--- src/rtl/alu_sequencer.sv ---
// Command sequencer for the 8-bit breadboard ALU: owns the accumulator, B register
// and flags, runs LDA/ADD/SUB/OUT one at a time, and presents acc on an output handshake.
module alu_sequencer #(
  parameter int WIDTH = 8
) (
  input  logic             clk,
  input  logic             rst_n,
  input  logic             cmd_valid,
  output logic             cmd_ready,
  input  logic [1:0]       cmd_op,
  input  logic [WIDTH-1:0] cmd_data,
  output logic [WIDTH-1:0] alu_a,
  output logic [WIDTH-1:0] alu_b,
  output logic             alu_subtract,
  input  logic [WIDTH-1:0] alu_out,
  input  logic             alu_carry,
  output logic [WIDTH-1:0] acc,
  output logic             carry_flag,
  output logic             zero_flag,
  output logic             out_valid,
  output logic [WIDTH-1:0] out_data,
  input  logic             out_ready,
  output logic             done
);

  typedef enum logic [1:0] {
    IDLE,
    EXEC,
    OUT_WAIT
  } state_t;

  localparam logic [1:0] OP_LDA = 2'b00;
  localparam logic [1:0] OP_ADD = 2'b01;
  localparam logic [1:0] OP_SUB = 2'b10;
  localparam logic [1:0] OP_OUT = 2'b11;

  state_t           state, state_nxt;
  logic [WIDTH-1:0] b_reg, b_nxt;
  logic [1:0]       op_reg, op_nxt;
  logic [WIDTH-1:0] acc_nxt, out_data_nxt;
  logic             carry_nxt, zero_nxt, out_valid_nxt, done_nxt;

  always_ff @(posedge clk or negedge rst_n) begin
    if (!rst_n) begin
      state      <= IDLE;
      acc        <= '0;
      b_reg      <= '0;
      op_reg     <= OP_LDA;
      carry_flag <= 1'b0;
      zero_flag  <= 1'b0;
      out_valid  <= 1'b0;
      out_data   <= '0;
      done       <= 1'b0;
    end else begin
      state      <= state_nxt;
      acc        <= acc_nxt;
      b_reg      <= b_nxt;
      op_reg     <= op_nxt;
      carry_flag <= carry_nxt;
      zero_flag  <= zero_nxt;
      out_valid  <= out_valid_nxt;
      out_data   <= out_data_nxt;
      done       <= done_nxt;
    end
  end

  // done is a registered pulse, so it lines up with the cycle the new acc
  // or the dropped out_valid first becomes visible.
  always_comb begin
    state_nxt     = state;
    acc_nxt       = acc;
    b_nxt         = b_reg;
    op_nxt        = op_reg;
    carry_nxt     = carry_flag;
    zero_nxt      = zero_flag;
    out_valid_nxt = out_valid;
    out_data_nxt  = out_data;
    done_nxt      = 1'b0;
    case (state)
      IDLE: begin
        if (cmd_valid) begin
          case (cmd_op)
            OP_LDA: begin
              acc_nxt   = cmd_data;
              zero_nxt  = (cmd_data == '0);
              carry_nxt = 1'b0;
              done_nxt  = 1'b1;
            end
            OP_ADD, OP_SUB: begin
              b_nxt     = cmd_data;
              op_nxt    = cmd_op;
              state_nxt = EXEC;
            end
            OP_OUT: begin
              out_data_nxt  = acc;
              out_valid_nxt = 1'b1;
              state_nxt     = OUT_WAIT;
            end
            default: state_nxt = IDLE;
          endcase
        end
      end
      EXEC: begin
        acc_nxt   = alu_out;
        carry_nxt = alu_carry;
        zero_nxt  = (alu_out == '0);
        done_nxt  = 1'b1;
        state_nxt = IDLE;
      end
      OUT_WAIT: begin
        if (out_ready) begin
          out_valid_nxt = 1'b0;
          done_nxt      = 1'b1;
          state_nxt     = IDLE;
        end
      end
      default: state_nxt = IDLE;
    endcase
  end

  assign cmd_ready    = (state == IDLE);
  assign alu_a        = acc;
  assign alu_b        = b_reg;
  assign alu_subtract = (state == EXEC) && (op_reg == OP_SUB);

endmodule
--- config.mk ---
export PLATFORM = ihp-sg13g2
export DESIGN_NAME = alu_sequencer
export DESIGN_NICKNAME = d
export VERILOG_FILES = /design/src/rtl/alu_sequencer.sv
export SDC_FILE = /design/constraint.sdc
export NUM_CORES = 1
export LEC_CHECK = 0
export BUFFER_PORTS_ARGS = -buffer_cell sg13g2_buf_2
export CAP_MARGIN = 20
export CORE_MARGIN = 25
export CORE_UTILIZATION = 49
export CTS_CLUSTER_DIAMETER = 150
export DETAILED_ROUTE_END_ITERATION = 10
export PLACE_DENSITY = 0.8
export SLEW_MARGIN = 20
export SYNTH_ARGS = -nofsm -noshare
export SYNTH_HDL_FRONTEND = slang
export SYNTH_SLANG_ARGS = --single-unit
--- constraint.sdc ---
create_clock -name clk -period 1.1 [get_ports clk]
set_input_delay 0.22 -clock clk [delete_from_list [all_inputs] [get_ports clk]]
set_output_delay 0.22 -clock clk [all_outputs]
set_load 0.05 [all_outputs]
--- ihp-sg13g2_excerpts/config.mk ---
# From ihp-sg13g2/config.mk (excerpt)
# The design's config.mk overrides what is set with ?=.
export DONT_USE_CELLS += \
sg13g2_lgcp_1 \
sg13g2_sighold \
sg13g2_slgcp_1 \
sg13g2_dfrbp_2
export IO_PLACER_V ?= Metal2
export IO_PLACER_H ?= Metal3
export CORE_MARGIN ?= 17.5
export PLACE_DENSITY ?= 0.65
export MIN_ROUTING_LAYER    ?= Metal2
export MAX_ROUTING_LAYER    ?= Metal5
--- ihp-sg13g2_excerpts/tech.lef ---
# From ihp-sg13g2/lef/sg13g2_tech.lef (excerpt)
LAYER Metal1
  TYPE ROUTING ;
  DIRECTION HORIZONTAL ;
  PITCH 0.42 ;
  WIDTH 0.16 ;
END Metal1
LAYER Metal2
  TYPE ROUTING ;
  DIRECTION VERTICAL ;
  PITCH 0.48 ;
  WIDTH 0.20 ;
END Metal2
LAYER Metal3
  TYPE ROUTING ;
  DIRECTION HORIZONTAL ;
  PITCH 0.42 ;
  WIDTH 0.20 ;
END Metal3
LAYER Metal4
  TYPE ROUTING ;
  DIRECTION VERTICAL ;
  PITCH 0.48 ;
  WIDTH 0.20 ;
END Metal4
LAYER Metal5
  TYPE ROUTING ;
  DIRECTION HORIZONTAL ;
  PITCH 0.42 ;
  WIDTH 0.20 ;
END Metal5
# From ihp-sg13g2/lef/sg13g2_stdcell.lef (excerpt)
SITE CoreSite
  CLASS CORE ;
  SIZE 0.48 BY 3.78 ;
END CoreSite
--- ihp-sg13g2_excerpts/setRC.tcl ---
# From ihp-sg13g2/setRC.tcl (excerpt)
# Resistance in kohm and capacitance in pF, per um of wire. Final timing uses extracted values instead.
set_layer_rc -layer Metal2 -resistance 2.53519E-03 -capacitance 1.69121E-04
set_layer_rc -layer Metal3 -resistance 1.54329E-03 -capacitance 1.82832E-04
set_layer_rc -layer Metal4 -resistance 6.31424E-04 -capacitance 1.66454E-04
set_layer_rc -layer Metal5 -resistance 6.84051E-04 -capacitance 8.57431E-05
set_wire_rc -signal -resistance 2.07259E-03 -capacitance 1.73072E-04
set_wire_rc -clock -resistance 2.48603E-03 -capacitance 1.44812E-04
--- ihp-sg13g2_excerpts/cells.lib ---
/* Parts of the Liberty data used for synthesis and timing (excerpt, values as in the source).
   Cells: for some kinds of gate, the type with the most instances after synthesis of run 1. Some
   cells of the worst setup path after synthesis of run 1 are included. Some of that path's arcs
   have their delay table, in full. Further tables are examples, with their first few index points
   only. Other cells, attributes and tables are omitted. */
/* ihp-sg13g2/lib/sg13g2_stdcell_typ_1p20V_25C.lib */
library (sg13g2_stdcell_typ_1p20V_25C) {
  delay_model : table_lookup;
  capacitive_load_unit (1,pf);
  leakage_power_unit : "1pW";
  time_unit : "1ns";
  voltage_unit : "1V";
  input_threshold_pct_fall : 50;
  input_threshold_pct_rise : 50;
  nom_temperature : 25;
  nom_voltage : 1.2;
  output_threshold_pct_fall : 50;
  output_threshold_pct_rise : 50;
  slew_lower_threshold_pct_fall : 20;
  slew_lower_threshold_pct_rise : 20;
  slew_upper_threshold_pct_fall : 80;
  slew_upper_threshold_pct_rise : 80;
  operating_conditions (sg13g2_stdcell_typ_1p20V_25C) {
    process : 1;
    temperature : 25;
    voltage : 1.2;
  }
  lu_table_template (TIMING_DELAY_7x7ds1) {
    variable_1 : input_net_transition;
    variable_2 : total_output_net_capacitance;
  }
  power_lut_template (passive_POWER_7x1ds1) {
    variable_1 : input_transition_time;
  }
  cell (sg13g2_buf_1) {
    area : 7.2576;
    cell_leakage_power : 110.317;
    pin (X) {
      direction : "output";
      function : "A";
      max_capacitance : 0.3;
    }
    pin (A) {
      direction : "input";
      capacitance : 0.00226339;
    }
  }
  cell (sg13g2_buf_8) {
    area : 23.5872;
    pin (X) {
      direction : "output";
      function : "A";
      max_capacitance : 2.4;
      timing () {
        related_pin : "A";
        timing_sense : positive_unate;
        timing_type : combinational;
        cell_fall (TIMING_DELAY_7x7ds1) {
          index_1 ("0.0186, 0.0966, 0.174, 0.3294, 0.6408, 1.263, 2.5074");
          index_2 ("0.001, 0.1872, 0.312, 0.5184, 0.864, 1.44, 2.4");
          values ( \
            "0.0630408, 0.128584, 0.164302, 0.222447, 0.319423, 0.480942, 0.749679", \
            "0.100198, 0.166951, 0.202729, 0.260967, 0.357986, 0.519298, 0.787991", \
            "0.124937, 0.193854, 0.229647, 0.287936, 0.384826, 0.546217, 0.814808", \
            "0.160674, 0.234479, 0.270332, 0.328381, 0.425315, 0.58644, 0.855168", \
            "0.209615, 0.292884, 0.329405, 0.386781, 0.483137, 0.643491, 0.912004", \
            "0.270826, 0.368124, 0.405768, 0.465241, 0.5607, 0.720198, 0.98756", \
            "0.347584, 0.465706, 0.509064, 0.569767, 0.666411, 0.82741, 1.09411" \
          );
        }
      }
    }
    pin (A) {
      direction : "input";
      capacitance : 0.00856578;
    }
  }
  cell (sg13g2_dfrbpq_1) {
    area : 48.9888;
    cell_leakage_power : 510.516;
    pin (Q) {
      direction : "output";
      function : "IQ";
      max_capacitance : 0.3;
      timing () {
        related_pin : "CLK";
        timing_sense : non_unate;
        timing_type : rising_edge;
        cell_fall (TIMING_DELAY_7x7ds1) {
          index_1 ("0.0186, 0.0966, 0.174, 0.3294, 0.6408, 1.263, 2.5074");
          index_2 ("0.001, 0.0234, 0.039, 0.0648, 0.108, 0.18, 0.3");
          values ( \
            "0.154285, 0.209118, 0.243731, 0.300859, 0.396453, 0.555453, 0.820278", \
            "0.191894, 0.246853, 0.281603, 0.338701, 0.434144, 0.593605, 0.857955", \
            "0.217177, 0.272107, 0.306819, 0.363899, 0.459339, 0.618299, 0.883161", \
            "0.253708, 0.308658, 0.343414, 0.400468, 0.495945, 0.654813, 0.919667", \
            "0.304544, 0.359502, 0.394272, 0.451322, 0.546755, 0.705678, 0.97054", \
            "0.373717, 0.428682, 0.463415, 0.520528, 0.615938, 0.774976, 1.03977", \
            "0.460282, 0.51517, 0.549932, 0.607023, 0.702482, 0.861511, 1.12629" \
          );
        }
      }
    }
    pin (CLK) {
      direction : "input";
      capacitance : 0.00276968;
      internal_power () {
        rise_power (passive_POWER_7x1ds1) {
          index_1 ("0.0186, 0.0966, 0.174");
          values ( \
            "0.0110468, 0.0106605, 0.0106869" \
          );
        }
      }
    }
    pin (D) {
      direction : "input";
      capacitance : 0.00141962;
    }
    pin (RESET_B) {
      direction : "input";
      capacitance : 0.00508666;
    }
    ff (IQ,IQN) {
      clear : "RESET_B'";
      clocked_on : "CLK";
      next_state : "D";
    }
  }
  cell (sg13g2_mux2_1) {
    area : 18.144;
    cell_leakage_power : 246.339;
    pin (X) {
      direction : "output";
      function : "(!S*A0)+(S*A1)";
      max_capacitance : 0.3;
    }
    pin (A0) {
      direction : "input";
      capacitance : 0.00278055;
    }
    pin (A1) {
      direction : "input";
      capacitance : 0.00288461;
    }
    pin (S) {
      direction : "input";
      capacitance : 0.00505031;
    }
  }
  cell (sg13g2_nand3_1) {
    area : 9.072;
    pin (Y) {
      direction : "output";
      function : "!(A*B*C)";
      max_capacitance : 0.3;
      timing () {
        related_pin : "B";
        timing_sense : negative_unate;
        timing_type : combinational;
        cell_fall (TIMING_DELAY_7x7ds1) {
          index_1 ("0.0186, 0.0966, 0.174, 0.3294, 0.6408, 1.263, 2.5074");
          index_2 ("0.001, 0.0234, 0.039, 0.0648, 0.108, 0.18, 0.3");
          values ( \
            "0.0533148, 0.188643, 0.281644, 0.435409, 0.692412, 1.12095, 1.83511", \
            "0.0793009, 0.223065, 0.316535, 0.470481, 0.727995, 1.15692, 1.87092", \
            "0.0964369, 0.254611, 0.349713, 0.504202, 0.761771, 1.19054, 1.9057", \
            "0.119542, 0.308527, 0.411013, 0.569884, 0.82877, 1.25777, 1.97299", \
            "0.151558, 0.395689, 0.514605, 0.689952, 0.960926, 1.39386, 2.10871", \
            "0.19783, 0.52577, 0.675432, 0.886294, 1.19177, 1.65365, 2.38264", \
            "0.268195, 0.709684, 0.911292, 1.18024, 1.55747, 2.09096, 2.88425" \
          );
        }
      }
    }
    pin (A) {
      direction : "input";
      capacitance : 0.00287977;
    }
    pin (B) {
      direction : "input";
      capacitance : 0.00300949;
    }
    pin (C) {
      direction : "input";
      capacitance : 0.00297917;
    }
  }
  cell (sg13g2_o21ai_1) {
    area : 9.072;
    cell_leakage_power : 126.64;
    pin (Y) {
      direction : "output";
      function : "!((A1+A2)*B1)";
      max_capacitance : 0.3;
    }
    pin (A1) {
      direction : "input";
      capacitance : 0.00337155;
    }
    pin (A2) {
      direction : "input";
      capacitance : 0.0033406;
    }
    pin (B1) {
      direction : "input";
      capacitance : 0.00320963;
    }
  }
}
* Use of the excerpt's cells after synthesis of run 1
** Cells by type
- dfrbpq_1 :: number 32, area of all instances 1567.6 µm²
- mux2_1 :: number 28, area of all instances 508.0 µm²
- buf_1 :: number 8, area of all instances 58.1 µm²
- o21ai_1 :: number 7, area of all instances 63.5 µm²
- buf_8 :: number 3, area of all instances 70.8 µm²
- nand3_1 :: number 2, area of all instances 18.1 µm²
- other types (16) :: number 42, area of all instances 382.8 µm²
- all cells :: number 122, area of all instances 2669.0 µm²

* Worst setup path after synthesis of run 1, arc by arc
Ideal clock, no wire load.
** Launch
- Path type :: register to register
- Clock arrival at the launching flip-flop :: 0.0000 ns
** Arcs
- dfrbpq_1 :: pins CLK -> Q, transitions rise -> fall, slew at the input 0.0000 ns, load capacitance 0.0084 pF, arc delay 0.1635 ns
- buf_8 :: pins A -> X, transitions fall -> fall, slew at the input 0.0358 ns, load capacitance 0.0326 pF, arc delay 0.0824 ns
- nor2_1 :: pins A -> Y, transitions fall -> rise, slew at the input 0.0283 ns, load capacitance 0.0531 pF, arc delay 0.3477 ns
- nand3_1 :: pins B -> Y, transitions rise -> fall, slew at the input 0.4459 ns, load capacitance 0.0026 pF, arc delay 0.1463 ns
- buf_2 :: pins A -> X, transitions fall -> fall, slew at the input 0.1010 ns, load capacitance 0.0234 pF, arc delay 0.1295 ns
- buf_8 :: pins A -> X, transitions fall -> fall, slew at the input 0.0501 ns, load capacitance 0.0399 pF, arc delay 0.0918 ns
- mux2_1 :: pins S -> X, transitions fall -> rise, slew at the input 0.0313 ns, load capacitance 0.0014 pF, arc delay 0.1223 ns
** At the end point
- Arrival :: 1.0834 ns
- Required time :: 0.9792 ns
- Slack :: -0.1043 ns

==> results.md, run 1 <==
* Yosys Warn Count at 1
* GRT Residual Overflow at 0
* # diodes at 0
* Netlist Area Pre-Place at 2670 um^2
* Worst Clk Skew at 0.00671 ns
* Count leader, synth: dfrbpq_1
* WL per Instance at 30.8 um
* #FFs+latches synth at 32
* Die width at 124 um
* Final slew viol count at 0
* Detailed Routing Iterations Pass 1 at 4
* F_max at 959 MHz
* Max VDD drop at 5.24 mV
* Max-Cap Viols at 0
* Core Region at 5240 um^2
* Max-fanout violation count at 0
* H-tree level count at 3
* Hold Buf Count CTS at 0
* Ranking of synthesized cells by area: dfrbpq_1, mux2_1, buf_8
* Post-synthesis sequential area ratio at 58.7%
* Vias at 1130
* Area grow syn2layout at 24.4%
* Initial antenna violation count at 0
* CTS root buf: buf_4
* CP endpoint kind: primary output
* CP max stage delay at 0.23 ns
* Post-synth top area share at 58.7%
* Synth cell types at 22
* RSZ-0062 raised after global routing: no
* Hold_ws at 0.177 ns
* Hold Path Class: input pin to flop
* Post-Syn Instances at 122
* Fin crit share at 94.8%
* PortBufs at 60
* Run status: completed
* Final Hold Viols at 0
* DRC viols at 0
* Worst Path Buf+Inv at 1
* Worst-skew pair later-pin latency at 0.22 ns
* Vias in the first global route at 1200
* Crit-path max FO at 5
* Most common library cells after synthesis: dfrbpq_1, mux2_1, buf_1
* # Taps at 0
* Share of layout cells above drive strength 1 at 40.1%
* Clock transition at path regs at 0.04 ns
* Nets at 217
* I/O pins at 61
* Antenna Nets Post-Route at 0
* DR vias/cell at 5.89
* Worst Path Required at 0.88 ns
* CP Class: flop to primary output
* Worst-margin pin slew at 0.222 ns
* Pwr dens at 1270 nW/um^2
* Leakage at 146 nW
* Routed wire length at 5910 um
* Slew margin rel. at 91.1%
* Synth area leader: dfrbpq_1
* Clock Path Buffers at 2
* Worst EP arrival at 0.82 ns
* CTS Sinks at 32
* First-pass GRT wire length at 8710 um
* Die area at 15300 um^2
* Final min period at 1.04 ns
* Avg Inst Size Synth at 21.9 um^2
* DP Wirelength at 4820 um
* Cell Chain, Critical Path: nand2b_1 > nor3_2 > buf_2
* CTS Buf Count at 9
* Multi-input logic area at 922 um^2
* Initial Utilization at 50.9%
* DIE HEIGHT at 124 um
* Initial DRC count at 53
* Reg area at 1570 um^2
* Post-Syn Nets at 145
* CTS tree: done
* Synth Flop Type: dfrbpq_1
* Gr usage total at 5.37%
* Fillcell total at 252
* Final Wtd Congestion at 0.571
* CP Launch Type: flop
* Largest net degree at the start of global routing at 9
* Setup TNS Final at 0 ns
* Slowest CP cell: dfrbpq_1
* Crit path max-delay family: flip-flops
* FP Rows at 19
* # setup viols final at 0
cell families (layout without fill, tap and decap cells):
kind of cell | Yosys count | in the layout | synth area share [%]
simple gates | 27 | 27 | 9.11
mux | 29 | 29 | 19.8
buf+inv | 20 | 90 | 7.14
xor+xnor | 1 | 1 | 0.544
flops | 32 | 32 | 58.7
compound gates | 13 | 13 | 4.69
routing by layer:
metal | global-route usage [%] | routed length, um | up-vias
Metal5 | 0 | 0 | -
Metal4 | 0 | 127 | 0
Metal3 | 9.03 | 2800 | 29
Metal2 | 12.9 | 2980 | 518
Metal1 | - | - | 583
worst reg2reg max path, stage delays in order, from the launching register on:
cell and delay, ns:
dfrbpq_1 0.23, nand2b_1 0.13, buf_1 0.12, buf_1 0.10, or2_1 0.11, o21ai_1 0.10
mux2_1 0.11
report_power, final:
part / total [mW] / internal [mW] / switching [mW]
registers: 2.19 / 2.04 / 0.146
logic: 1.46 / 0.462 / 1.00
clock network: 0.562 / 0.299 / 0.263
layout make-up:
type / instances / area share, %
Clock buffer: 9 / 3.93
Inverter: 7 / 1.15
Multi-Input combinational cell: 70 / 27.8
Sequential cell: 32 / 47.2
Timing Repair Buffer: 74 / 19.9
stage by stage:
stage	setup slack (ns)	std cells	cell area [um^2]	power, mW	util (%)
4_1_cts	0.0587	192	3320	4.26	63.4
2_1_floorplan	0.0871	122	2680	3.23	-
6_report	0.0567	192	3320	4.22	63.4
3_3_place_gp	0.0972	181	3180	3.66	60.6
5_1_grt	0.00614	192	3320	4.38	63.4
3_5_place_dp	0.0756	181	3180	3.69	60.6
cell usage in the layout (no fill, tap or decap):
cell	count
buf_4	11
nand2_1	4
nand4_1	1
buf_1	11
a21oi_1	4
nand2b_1	1
mux2_2	1
nor4_1	4
inv_1	7
nor2_1	6
xor2_1	1
nor3_1	4
o21ai_1	7
nor3_2	2
or2_1	1
dfrbpq_1	32
nor2_2	2
nand3_1	2
mux2_1	28
a21o_1	2
buf_2	61
worst paths after layout:
check	startpoint	to	slack, ns	cells past startpoint
worst min register to register	op_reg[0]	op_reg[0]	0.30	2
min in group asynchronous	rst_n	op_reg[0]	0.24	1
worst max-delay path	state[0]	alu_subtract	0.06	3
worst max register to register	state[0]	zero_flag	0.08	6
worst min-delay path	alu_carry	carry_flag	0.18	3
max in group asynchronous	rst_n	out_data[6]	0.56	2
what timing repair did:
| item | in CTS | in global routing |
|---|---|---|
| gates resized for setup | 0 | 0 |
| setup buffers | 2 | 0 |
| endpoints found under the hold margin | 0 | 0 |
| setup endpoints to repair | 1 | 0 |
Power figures use the tool's default switching activity.
==> inputs of run 2 (changes only) <==
RECOVER_POWER = 25   (was unset)
==> results.md, run 2 (same netlist as run 1, synthesis figures left out) <==
* Run status: completed
* Largest net degree at the start of global routing at 9 (unchanged)
* Max VDD drop at 5.24 mV (about the same)
* Die area at 15300 um^2 (unchanged)
* Fin crit share at 95.0% (+0.12 points)
* Die width at 124 um (unchanged)
* F_max at 957 MHz (-0.12%)
* Vias in the first global route at 1200 (unchanged)
* DP Wirelength at 4820 um (unchanged)
* Hold Buf Count CTS at 0 (unchanged)
* Clock transition at path regs at 0.04 ns (about the same)
* RSZ-0062 raised after global routing: no
* Initial antenna violation count at 0 (unchanged)
* CTS tree: done
* # Taps at 0 (unchanged)
* Worst-margin pin slew at 0.223 ns (+0.000275 ns)
* Fin worst setup slack at 0.0554 ns (-0.00127 ns)
* GRT Residual Overflow at 0 (unchanged)
* CP Class: flop to primary output
* CTS-repair resized insts at 0 (unchanged)
* CTS Buf Count at 9 (unchanged)
* Detailed Routing Iterations Pass 1 at 4 (unchanged)
* Max-fanout violation count at 0 (unchanged)
* # setup viols final at 0 (unchanged)
* Most frequent cells in the layout: buf_2, dfrbpq_1, mux2_1
* Setup TNS Final at 0 ns (unchanged)
* First-pass GRT wire length at 8710 um (unchanged)
* Post-route cell area at 3320 um^2 (about the same)
* Crit-path max FO at 5 (unchanged)
* Antenna Nets Post-Route at 0 (unchanged)
* Worst Path Required at 0.88 ns (about the same)
* Max-Cap Viols at 0 (unchanged)
* H-tree level count at 3 (unchanged)
* PortBufs at 60 (unchanged)
* Nets at 217 (unchanged)
* CP Launch Type: flop
* Routed wire length at 5920 um (+0.17%)
* Leakage at 146 nW (+0.22%)
* Clock Path Buffers at 2 (unchanged)
* Initial Utilization at 50.9% (unchanged)
* I/O pins at 61 (unchanged)
* DP Area at 3180 um^2 (unchanged)
* Pwr dens at 1270 nW/um^2 (about the same)
* CTS root buf: buf_4
* Dpl ws at 0.0756 ns (unchanged)
* WL per Instance at 30.8 um (+0.17%)
* FP Rows at 19 (unchanged)
* DRC viols at 0 (unchanged)
* DR vias/cell at 5.90 (+0.27%)
* Worst Clk Skew at 0.00668 ns (-0.0000287 ns)
* Hold_ws at 0.176 ns (-0.0000640 ns)
* Initial DRC count at 53 (unchanged)
* Core Region at 5240 um^2 (unchanged)
* Slew margin rel. at 91.1% (about the same)
* DIE HEIGHT at 124 um (unchanged)
* Hold Path Class: input pin to flop
* Area grow syn2layout at 24.3% (about the same)
* Min-delay src: alu_carry
* Final Hold Viols at 0 (unchanged)
* Worst-skew pair later-pin latency at 0.22 ns (about the same)
* Final min period at 1.04 ns (+0.00127 ns)
* CTS Sinks at 32 (unchanged)
* # diodes at 0 (unchanged)
* Final Wtd Congestion at 0.571 (unchanged)
* R2R Path Start: state[0]
* Commonest non-fill, non-tap cell in the layout: buf_2
* Share of layout cells above drive strength 1 at 39.6% (-0.52 points)
* CP endpoint kind: primary output
* Critical path origin: state[0]
* Vias at 1133 (+0.27%)
* Gr usage total at 5.37% (unchanged)
* Final slew viol count at 0 (unchanged)
* Worst EP arrival at 0.82 ns (about the same)
* Fillcell total at 251 (-0.40%)
-- run 2: report_power, final --
group	switching, mW	internal, mW
clock	0.264	0.299
combinational	1.00	0.462
sequential	0.146	2.04
total	1.41	2.80
-- run 2: worst paths after layout --
check | endpoint | slack, ns | cells past startpoint
worst max-delay path | alu_subtract | 0.06 | 3
worst max register to register | zero_flag | 0.08 | 6
max in group asynchronous | out_data[6] | 0.48 | 2
worst min register to register | carry_flag | 0.30 | 2
worst min-delay path | carry_flag | 0.18 | 3
min in group asynchronous | op_reg[0] | 0.32 | 1
-- run 2: what timing repair did --
action,in CTS,in global routing
setup endpoints to repair,1,0
hold endpoints to repair,0,0
setup buffers,2,0
-- run 2: final cells by class --
class	count	area, um^2	area share, %
repair buffers	74	660	19.9
clock buffers	9	131	3.94
multi-input cells	70	922	27.8
inverters	7	38.1	1.15
flip-flops and latches	32	1570	47.2
-- run 2: routing by layer --
metal,wire [um],GRT usage [%]
Metal3,2810,9.03
Metal5,0,0
Metal4,105,0
Metal2,3000,12.9
-- run 2: critical path: stages (launching register included) --
cell and delay [ns]:
dfrbpq_1 0.23, nand2b_1 0.13, nor3_2 0.08, buf_2 0.16
-- run 2: metrics by stage --
stage                     utilization [%]  instances  power, mW
after CTS                            63.4        192       4.26
after global placement               60.6        181       3.66
after detailed placement             60.6        181       3.69
after floorplan                         -        122       3.23
final                                63.3        192       4.22
after global routing                 63.3        192       4.38
==> inputs of run 3 (changes only) <==
CELL_PAD_IN_SITES_DETAIL_PLACEMENT = 1   (was unset)
CELL_PAD_IN_SITES_GLOBAL_PLACEMENT = 1   (was unset)
CORE_UTILIZATION = 40   (was 49)
PLACE_DENSITY = unset   (was 0.8)
PLACE_DENSITY_LB_ADDON = 0.1   (was unset)
SLEW_MARGIN = unset   (was 20)
==> results.md, run 3 (same netlist as run 1, synthesis figures left out) <==
* Run status: completed
* RSZ-0062 raised after global routing: no
* Clock Path Buffers at 2 (unchanged)
* Nets at 220 (+1.4%)
* Largest net degree at the start of global routing at 9 (unchanged)
* CP Launch Type: flop
* Gr usage total at 5.17% (-0.20 points)
* Commonest non-fill, non-tap cell in the layout: buf_2
* Worst Clk Skew at 0.00716 ns (+0.000474 ns)
* # Taps at 0 (unchanged)
* Max-Cap Viols at 0 (unchanged)
* CP max stage delay at 0.23 ns (about the same)
* Post-Route Utilization at 52.0% (-11 points)
* PortBufs at 60 (unchanged)
* Slowest CP cell: dfrbpq_1
* Worst EP arrival at 1.12 ns (+0.30 ns)
* # setup viols final at 0 (unchanged)
* Final Hold Viols at 0 (unchanged)
* Vias in the first global route at 1324 (+10%)
* CTS Sinks at 32 (unchanged)
* Crit-path max FO at 6 (+1)
* Fin crit share at 92.5% (-2.4 points)
* GR Layer Usage Metal2 at 12.2% (-0.71 points)
* DRC viols at 0 (unchanged)
* Fillcell total at 435 (+73%)
* Worst-skew pair later-pin latency at 0.22 ns (about the same)
* Pwr dens at 1260 nW/um^2 (-0.93%)
* DP Wirelength at 5020 um (+4.3%)
* Max-fanout violation count at 0 (unchanged)
* CTS Buf Count at 9 (unchanged)
* Top cell by count, worst path: mux2_1
* Detailed Routing Iterations Pass 1 at 4 (unchanged)
* DIE HEIGHT at 132 um (+6.4%)
* Vias at 1106 (-2.4%)
* Final Wtd Congestion at 0.559 (-2.2%)
* CP endpoint kind: flop
* Metal4 Track Usage GR at 0% (unchanged)
* Die width at 132 um (+6.4%)
* Slew margin rel. at 91.5% (+0.34 points)
* Flop2flop setup slack at 0.08 ns (about the same)
* Initial DRC count at 82 (+55%)
* Final min period at 1.02 ns (-0.0268 ns)
* Worst Path Required at 1.20 ns (+0.32 ns)
* Area grow syn2layout at 25.4%
* Setup TNS Final at 0 ns (unchanged)
* R2R depth at 5 (-1)
* Hold Buf Count CTS at 0 (unchanged)
* Share of layout cells above drive strength 1 at 39.5% (-0.096 points)
* H-tree level count at 3 (unchanged)
* DR vias/cell at 5.67 (-3.9%)
* Worst-margin pin slew at 0.214 ns (-0.00856 ns)
* Layer with the highest usage: Metal2
* Max VDD drop at 6.45 mV (+23%)
* First-pass GRT wire length at 9430 um (+8.3%)
* Routed wire length at 6110 um (+3.2%)
* WL per Instance at 31.3 um (+1.6%)
* GRT Residual Overflow at 0 (unchanged)
* Clock transition at path regs at 0.04 ns (about the same)
* Antenna Nets Post-Route at 0 (unchanged)
* I/O pins at 61 (unchanged)
* Leakage at 195 nW (+33%)
* CP Class: flop to flop
* Final slew viol count at 0 (unchanged)
* Hold path depth at 3 (unchanged)
* GR Layer Usage Metal3 at 8.88% (-0.15 points)
* Cell Chain, Critical Path: nand2b_2 > buf_2 > buf_1 > mux2_1 > mux2_1
* Initial Utilization at 41.4% (-9.5 points)
* CTS tree: done
* Hold Path Class: input pin to flop
* Initial antenna violation count at 0 (unchanged)
* F_max at 983 MHz (+2.6%)
* Most frequent cells in the layout: buf_2, dfrbpq_1, mux2_1
* Core Region at 6440 um^2 (+23%)
* CTS root buf: buf_4
* FP Rows at 21 (+2)
* Die area at 17300 um^2 (+13%)
* # diodes at 0 (unchanged)
## run 3: cell count changes in the layout (fill, tap and decap cells not counted)
cell and change:
nand2b_1 -1, nand2b_2 +1, buf_1 +3
## run 3: metal layers
layer   vias to the layer above  wire, um
Metal1                      590         -
Metal2                      514      3090
Metal3                        2      3020
Metal4                        0         3
Metal5                        -         0
## run 3: what timing repair did
item,4_1_cts,5_1_grt
resized for setup,0,2
endpoints found under the setup margin,1,1
setup buffers,1,0
## run 3: cell type report
| type | instances | area [um^2] | area share (%) |
|---|---|---|---|
| clock buffer | 9 | 131 | 3.90 |
| sequential | 32 | 1570 | 46.9 |
| timing repair buffer | 77 | 682 | 20.4 |
| inverter | 7 | 38.1 | 1.14 |
| multi-input combinational | 70 | 927 | 27.7 |
## run 3: worst max-delay path, delay by kind of cell (launching register included)
| kind | cells | cell delay, ns |
|---|---|---|
| flops | 1 | 0.23 |
| simple gates | 1 | 0.13 |
| mux | 2 | 0.30 |
| buf+inv | 2 | 0.25 |
## run 3: metrics by stage
stage / worst slack (ns) / instance area, um^2 / cells / total power [mW] / hold WS [ns]
after floorplan: 0.0871 / 2680 / 122 / 3.23 / 0.273
after global placement: 0.0781 / 3200 / 185 / 3.66 / 0.276
after detailed placement: 0.0346 / 3200 / 185 / 3.70 / 0.289
after CTS: 0.0513 / 3340 / 195 / 4.27 / 0.160
after global routing: 0.00197 / 3350 / 195 / 4.42 / 0.180
final: 0.0822 / 3350 / 195 / 4.21 / 0.168
## run 3: path summary, 6_finish.rpt
kind                       startpoint          to
setup / recovery             state[1]      acc[7]
hold / removal              alu_carry  carry_flag
setup reg to reg             state[1]      acc[7]
hold reg to reg             op_reg[0]   op_reg[0]
max in group asynchronous       rst_n   op_reg[1]
min in group asynchronous       rst_n    alu_b[2]
## run 3: report_power, final
group	internal, mW	total [mW]	switching [mW]
clock	0.298	0.563	0.265
sequential	2.04	2.19	0.150
combinational	0.464	1.45	0.990
